`src/rtl/mdu_pkg.sv`:
```
// Shared MDU definitions: operation codes, issue FSM states and op-class helpers.
package mdu_pkg;

    localparam logic [3:0] MDU_NONE = 4'd0;
    localparam logic [3:0] MULT     = 4'd1;
    localparam logic [3:0] MULTU    = 4'd2;
    localparam logic [3:0] DIV      = 4'd3;
    localparam logic [3:0] DIVU     = 4'd4;
    localparam logic [3:0] MFHI     = 4'd5;
    localparam logic [3:0] MFLO     = 4'd6;
    localparam logic [3:0] MTHI     = 4'd7;
    localparam logic [3:0] MTLO     = 4'd8;

    typedef enum logic [1:0] {
        ST_IDLE   = 2'd0,
        ST_LAUNCH = 2'd1,
        ST_BUSY   = 2'd2,
        ST_READ   = 2'd3
    } mdu_state_e;

    function automatic logic is_start_op(input logic [3:0] op);
        return (op == MULT) || (op == MULTU) || (op == DIV) || (op == DIVU);
    endfunction

    function automatic logic is_read_op(input logic [3:0] op);
        return (op == MFHI) || (op == MFLO);
    endfunction

    function automatic logic is_move_op(input logic [3:0] op);
        return (op == MTHI) || (op == MTLO);
    endfunction

endpackage

```
`src/rtl/mdu_issue.sv`:
```
// Pipeline-side MDU initiator: launches MDU operations from registers, holds
// the pipeline off during the MDU busy window and returns MFHI/MFLO data.
module mdu_issue
    import mdu_pkg::*;
#(
    parameter int MAX_WAIT = 15
) (
    input  logic        clk,
    input  logic        reset,
    input  logic        req_valid,
    input  logic [3:0]  req_op,
    input  logic [31:0] req_a,
    input  logic [31:0] req_b,
    output logic        req_ready,
    output logic        mdu_start,
    output logic [3:0]  mdu_op,
    output logic [31:0] mdu_a,
    output logic [31:0] mdu_b,
    input  logic        mdu_busy,
    input  logic [31:0] mdu_do,
    output logic        rd_valid,
    output logic [31:0] rd_data,
    output logic        err
);

    mdu_state_e state_r;
    logic [3:0] wd_cnt_r;
    logic [3:0] wd_next_s;
    logic       idle_sem_s;

    // BUSY with the MDU finished behaves exactly like IDLE, saving a bubble.
    assign idle_sem_s = (state_r == ST_IDLE) || ((state_r == ST_BUSY) && !mdu_busy);
    assign req_ready  = idle_sem_s;
    assign wd_next_s  = wd_cnt_r + 4'd1;

    // Issue FSM with registered MDU drive, read return and watchdog.
    always_ff @(posedge clk) begin
        if (reset) begin
            state_r   <= ST_IDLE;
            wd_cnt_r  <= 4'd0;
            mdu_start <= 1'b0;
            mdu_op    <= MDU_NONE;
            mdu_a     <= 32'd0;
            mdu_b     <= 32'd0;
            rd_valid  <= 1'b0;
            rd_data   <= 32'd0;
            err       <= 1'b0;
        end else begin
            mdu_start <= 1'b0;
            rd_valid  <= 1'b0;
            if (idle_sem_s) begin
                // Idle defaults, overridden below when a request is taken.
                state_r <= ST_IDLE;
                mdu_op  <= MDU_NONE;
                mdu_a   <= 32'd0;
                mdu_b   <= 32'd0;
                if (req_valid) begin
                    if (is_start_op(req_op)) begin
                        mdu_op    <= req_op;
                        mdu_a     <= req_a;
                        mdu_b     <= req_b;
                        mdu_start <= 1'b1;
                        state_r   <= ST_LAUNCH;
                    end else if (is_move_op(req_op)) begin
                        mdu_op <= req_op;
                        mdu_a  <= req_a;
                    end else if (is_read_op(req_op)) begin
                        mdu_op  <= req_op;
                        state_r <= ST_READ;
                    end else begin
                        // Illegal op codes are swallowed without touching the MDU.
                        state_r <= ST_IDLE;
                    end
                end
            end else begin
                case (state_r)
                    ST_LAUNCH: begin
                        state_r  <= ST_BUSY;
                        wd_cnt_r <= 4'd0;
                    end
                    ST_BUSY: begin
                        if (wd_next_s == 4'(MAX_WAIT)) begin
                            err     <= 1'b1;
                            state_r <= ST_IDLE;
                            mdu_op  <= MDU_NONE;
                            mdu_a   <= 32'd0;
                            mdu_b   <= 32'd0;
                        end else begin
                            wd_cnt_r <= wd_next_s;
                        end
                    end
                    ST_READ: begin
                        rd_data  <= mdu_do;
                        rd_valid <= 1'b1;
                        state_r  <= ST_IDLE;
                        mdu_op   <= MDU_NONE;
                    end
                    default: begin
                        state_r <= ST_IDLE;
                        mdu_op  <= MDU_NONE;
                        mdu_a   <= 32'd0;
                        mdu_b   <= 32'd0;
                    end
                endcase
            end
        end
    end

endmodule

```
`config.mk`:
```
export PLATFORM = asap7
export DESIGN_NAME = mdu_issue
export DESIGN_NICKNAME = d
export VERILOG_FILES = /design/src/rtl/mdu_pkg.sv /design/src/rtl/mdu_issue.sv
export SDC_FILE = /design/constraint.sdc
export NUM_CORES = 1
export LEC_CHECK = 0
export BUFFER_PORTS_ARGS = -buffer_cell BUFx4_ASAP7_75t_R
export CAP_MARGIN = 20
export CORE_ASPECT_RATIO = 1.5
export CORE_MARGIN = 0.75
export CORE_UTILIZATION = 45
export CORNER = WC
export DETAILED_ROUTE_END_ITERATION = 8
export PLACE_DENSITY = 0.77
export SKIP_LAST_GASP = 1
export SLEW_MARGIN = 20
export SYNTH_ARGS = -nofsm -noshare
export SYNTH_HDL_FRONTEND = slang
export SYNTH_SLANG_ARGS = --single-unit
```
`constraint.sdc`:
```
# times in ps, capacitances in fF
create_clock -name clk -period 340 [get_ports clk]
set_clock_uncertainty 5 [all_clocks]
set_input_delay 68 -clock clk [delete_from_list [all_inputs] [get_ports clk]]
set_output_delay 68 -clock clk [all_outputs]
set_load 0.5 [all_outputs]
```
==> results of run 1 <==
==> worst max-delay path, cell delays in order (launching register included) <==
cell and delay (ps):
DFFHQNx1 91, BUFx3 40, INVx3 14, AND3x4 39
AO21x2 45, BUFx6f 38, BUFx12f 29, AO32x1 36
==> cell type report <==
class | count | area share [%]
clock buffer | 11 | 1.34
clock inverter | 5 | 1.11
inverter | 112 | 5.41
multi-input combinational | 182 | 21.7
sequential | 109 | 34.5
tap | 110 | 3.48
timing repair buffer | 311 | 32.5
==> cells by family after synthesis <==
group                     after synthesis  synth area share, %
buffers and inverters                 244                 24.7
AOI/OAI and AO/OA                     115                 19.5
DFF                                   109                 46.6
and+or+nand+nor                        65                 8.94
xor gates and xnor gates                1                0.235
==> where the power goes <==
group | internal, mW | switching [mW]
Sequential | 0.305 | 0.00223
Combinational | 0.0536 | 0.0288
Clock | 0.0613 | 0.105
==> state kept, by name, indices dropped and copies added (netlist names) <==
signal,cells
mdu_a,32
mdu_b,32
rd_data,32
mdu_op,4
wd_cnt_r,4
state_r,2
err,1
mdu_start,1
rd_valid,1
==> what timing repair did <==
item	in CTS	in global routing
setup buffers	8	3
cloned	4	1
setup endpoints to repair	70	79
endpoints found under the hold margin	60	3
gates resized for setup	19	9
pin swaps	7	14
hold buffers	60	3
==> metrics by stage <==
stage	setup slack, ps	setup TNS (ps)	util [%]	hold slack [ps]
floorplan	-36.3	-1996	-	95.0
global placement	-26.7	-1356	56.0	94.1
detailed placement	-32.0	-1542	56.0	94.9
CTS	-18.8	-976	61.7	0.0000139
global route	-29.7	-1457	62.2	1.53
finish	-21.2	-914	62.2	7.46
==> routing by layer <==
layer  GRT usage (%)  vias to the layer above  part of all wire (%)
M7                 0                        -                     0
M6                 0                        0                     0
M5              3.18                        0                   4.6
M4              4.36                       94                    12
M3              20.0                      376                    49
M2              19.4                     2693                    34
M1                 -                     2053                     -
==> synthesized netlist by cell type <==
library cell	number
OAI21x1	1
AOI21x1	2
BUFx6f	4
OA211x2	33
AO21x1	4
AND3x2	1
AND3x4	2
INVx1	110
AND5x1	1
AND4x1	1
AO22x1	1
OA21x2	5
INVx2	2
OR3x1	4
OR5x1	1
XOR2x2	1
NOR2x1	8
AND3x1	4
AOI211x1	1
AND2x2	3
AO32x1	68
BUFx3	57
NOR3x1	1
OR4x1	1
BUFx12f	6
OR2x2	2
NAND2x1	36
DFFHQNx1	109
BUFx2	65
==> worst min-delay path by stage <==
stage / from / endpoint / slack [ps] / depth (start not counted)
finish: req_a[2] / mdu_a[2] / 7 / 2
global route: req_a[2] / mdu_a[2] / 2 / 2
CTS: req_b[30] / mdu_b[30] / 0.00001 / 2
detailed placement: mdu_b[2] / mdu_b[2] / 95 / 2
global placement: mdu_b[19] / mdu_b[19] / 94 / 2
floorplan: reset / wd_cnt_r[3] / 95 / 2
==> results.txt, run 1 <==
Post-synth top area share: 46.6%
Highest-count cells in the layout ignoring fill and taps: BUFx4 (216), DFFHQNx1 (109), INVx1 (108)
# nets final: 829
Num CTS Buffers: 9
Vias: 5216
CP Max Fanout: 13
Die height: 16.6 um
Status: finished with violations
DRC violations left: 0
Seq cells post-synth: 109
CTS tree: done
Area grow syn2layout: 35.3%
Post-Syn Nets: 638
WL M4: 182 um
First-pass GRT wire length: 2.46 mm
Number of diodes: 0
Register-to-Register Setup Slack: -21 ps
Failing checks: setup timing
Synth area leader: DFFHQNx1
Seq/Total Area, Yosys: 46.6%
Clock Latency Late Sink: 97 ps
Minimum clock period after layout: 361 ps
CP endpoint: mdu_a[28]
Post-DP Area: 83.1 um^2
Final hold vios: 0
Worst-Margin Slew: 88.2 ps
Crit path required time: 411 ps
Largest net degree at the start of global routing: 33
Max Freq: 2770 MHz
Unrepaired setup endpoints after global routing: yes
Drt initial violations: 139
DRT antenna net count: 0
GR Overflow Total: 0
Leakage: 1460 nW
Drt pass-1 iters: 6
Crit. End Element: register
CP Class: register to register
Detail Placement HPWL: 1.09 mm
H-Tree Depth: 3
Setup slack after layout: -21.2 ps
Power Density: 6050 nW/um^2
Post-synthesis cell count: 534
Tcrit/Tclk final: 106%
Yosys Warn Count: 1
Routed vias/inst: 6.21
I/O pins: 208
Routed wire length: 1.54 mm
Core area: 148 um^2
DR WL M3: 762 um
Worst IR Drop VDD: 2.54 mV
Post-route insts no fill: 840
Wire length on M2: 526 um
Row cnt: 55
Slew Viols, Final: 0
I/O Buffers: 207
Worst path arrival time: 433 ps
Clk root buf: BUFx4
FF-to-FF Start: state_r[1]
Share of cells above drive strength 1: 52.3%
Clock-pin slew on the worst setup and hold paths: 49 ps
Commonest non-fill, non-tap cell in the layout: BUFx4
Initial core utilization: 45.9%
Worst R2R End: mdu_a[28]
Fill count: 669
# setup viols final: 67
Vias in the first global route: 5203
Top cells by area, synth: DFFHQNx1 (47%), AO32x1 (12%), BUFx3 (7.3%)
Worst Hold Class: input pin to register
Startpoint Class: register
Clock Path Buffers: 2
Maxcap violations: 0
Crit path from: state_r[1]
Area of the die: 191 um^2
Gpl congestion: 0.559
Unique masters post-synth: 29
Multi-input gate area: 20.0 um^2
Clock sinks: 109
Post-Synthesis Cell Area: 68.1 um^2
Pwr Total: 0.558 mW
Mapped Avg Cell Area: 0.128 um^2
FF/Latch Area: 31.8 um^2
Placed Cells: 747
Post-route cell area: 92.2 um^2
Die X: 11.5 um
FF-to-FF path depth: 7
GRT Total Usage: 9.64%
DR WL/cell: 1.84 um
Relative slew slack: 72.4%
Power figures use the tool's default switching activity.
==> inputs of run 2 (changes only) <==
SKIP_CTS_REPAIR_TIMING = 1   (was default)
==> results.txt, run 2 (synthesis results as in run 1) <==
Status: finished with violations
Failing checks: setup timing
GRT Total Usage: 8.76%
Slew Viols, Final: 0
# setup viols final: 73
CP Class: register to register
CP Max Fanout: 13
Minimum clock period after layout: 369 ps
Routed vias/inst: 6.24
GR Overflow Total: 0
I/O pins: 208
DR WL/cell: 1.87 um
Biggest regs: mdu_a: 32 flops, mdu_b: 32 flops, rd_data: 32 flops
Clock Latency Late Sink: 98 ps
Die height: 16.6 um
Vias in the first global route: 4713
Unrepaired setup endpoints after global routing: yes
Worst-Margin Slew: 90.0 ps
Area of the die: 191 um^2
Worst path arrival time: 440 ps
Fin Hold WS: 18.4 ps
Highest-count cells in the layout ignoring fill and taps: BUFx4 (216), DFFHQNx1 (109), INVx1 (108)
Crit. End Element: register
Drt initial violations: 138
Crit path required time: 411 ps
Num CTS Buffers: 9
Number of diodes: 0
Core area: 148 um^2
Relative slew slack: 71.9%
Routed wire length: 1.57 mm
I/O Buffers: 207
Tcrit/Tclk final: 109%
Maxcap violations: 0
Placed Cells: 747
Commonest non-fill, non-tap cell in the layout: BUFx4
Setup slack after layout: -29.4 ps
Vias: 5248
Final hold vios: 0
Clock Path Buffers: 2
First-pass GRT wire length: 2.24 mm
Post-route cell area: 92.5 um^2
Worst Hold Class: input pin to register
Place WS: -32.0 ps
Clock sinks: 109
Finished Core Util: 62.3%
Gpl congestion: 0.559
Row cnt: 55
Initial core utilization: 45.9%
Post-DP Area: 83.1 um^2
DRT antenna net count: 0
FF-to-FF path depth: 7
Startpoint Class: register
Power Density: 6050 nW/um^2
CTS tree: done
H-Tree Depth: 3
Detail Placement HPWL: 1.09 mm
Drt pass-1 iters: 4
Clk root buf: BUFx4
Worst IR Drop VDD: 3.43 mV
Hold depth: 2
# nets final: 830
Die X: 11.5 um
Clock-pin slew on the worst setup and hold paths: 50 ps
Share of cells above drive strength 1: 52.5%
Area grow syn2layout: 35.7%
Largest net degree at the start of global routing: 34
Max Freq: 2710 MHz
Leakage: 1470 nW
Post-route insts no fill: 841
DRC violations left: 0
==> run 2: routing by layer <==
| layer | vias up | wire length, um | GRT usage (%) |
|---|---|---|---|
| M1 | 2057 | - | - |
| M2 | 2664 | 519 | 18.0 |
| M3 | 435 | 799 | 17.3 |
| M4 | 92 | 186 | 4.32 |
| M5 | 0 | 66 | 3.25 |
| M6 | 0 | 0 | 0 |
| M7 | - | 0 | 0 |
==> run 2: stage by stage <==
stage	power (mW)	setup TNS, ps
2_1_floorplan	0.359	-1996
5_1_grt	0.574	-1756
3_3_place_gp	0.386	-1356
4_1_cts	0.544	-676
6_report	0.560	-1255
3_5_place_dp	0.387	-1542
==> run 2: cell type report <==
cell class              count  area (um^2)
well taps                 110         3.21
multi-input cells         183         20.3
repair buffers            311         30.0
clock buffers              11         1.24
fillers                   671         55.9
inverters                 112         4.99
clock inverters             5         1.02
flip-flops and latches    109         31.8
==> run 2: worst paths after layout <==
path | startpoint | slack [ps] | end
worst max-delay path | state_r[1] | -29 | mdu_a[2]
worst min-delay path | mdu_do[9] | 18 | rd_data[9]
worst max register to register | state_r[1] | -29 | mdu_a[2]
worst min register to register | mdu_a[27] | 95 | mdu_a[27]
==> run 2: critical path: stages, from the launching register on <==
cell and delay (ps):
DFFHQNx1 95, BUFx3 41, INVx3 14, AND3x4 38, AO21x2 42, BUFx6f 37
BUFx12f 31, AO32x1 40
==> run 2: where the power goes <==
part / switching [mW] / internal (mW) / leakage, nW / total [mW]
clock: 0.106 / 0.0613 / 31.6 / 0.167
sequential: 0.00225 / 0.305 / 278 / 0.308
combinational: 0.0295 / 0.0541 / 1160 / 0.0848
total: 0.138 / 0.421 / 1470 / 0.560
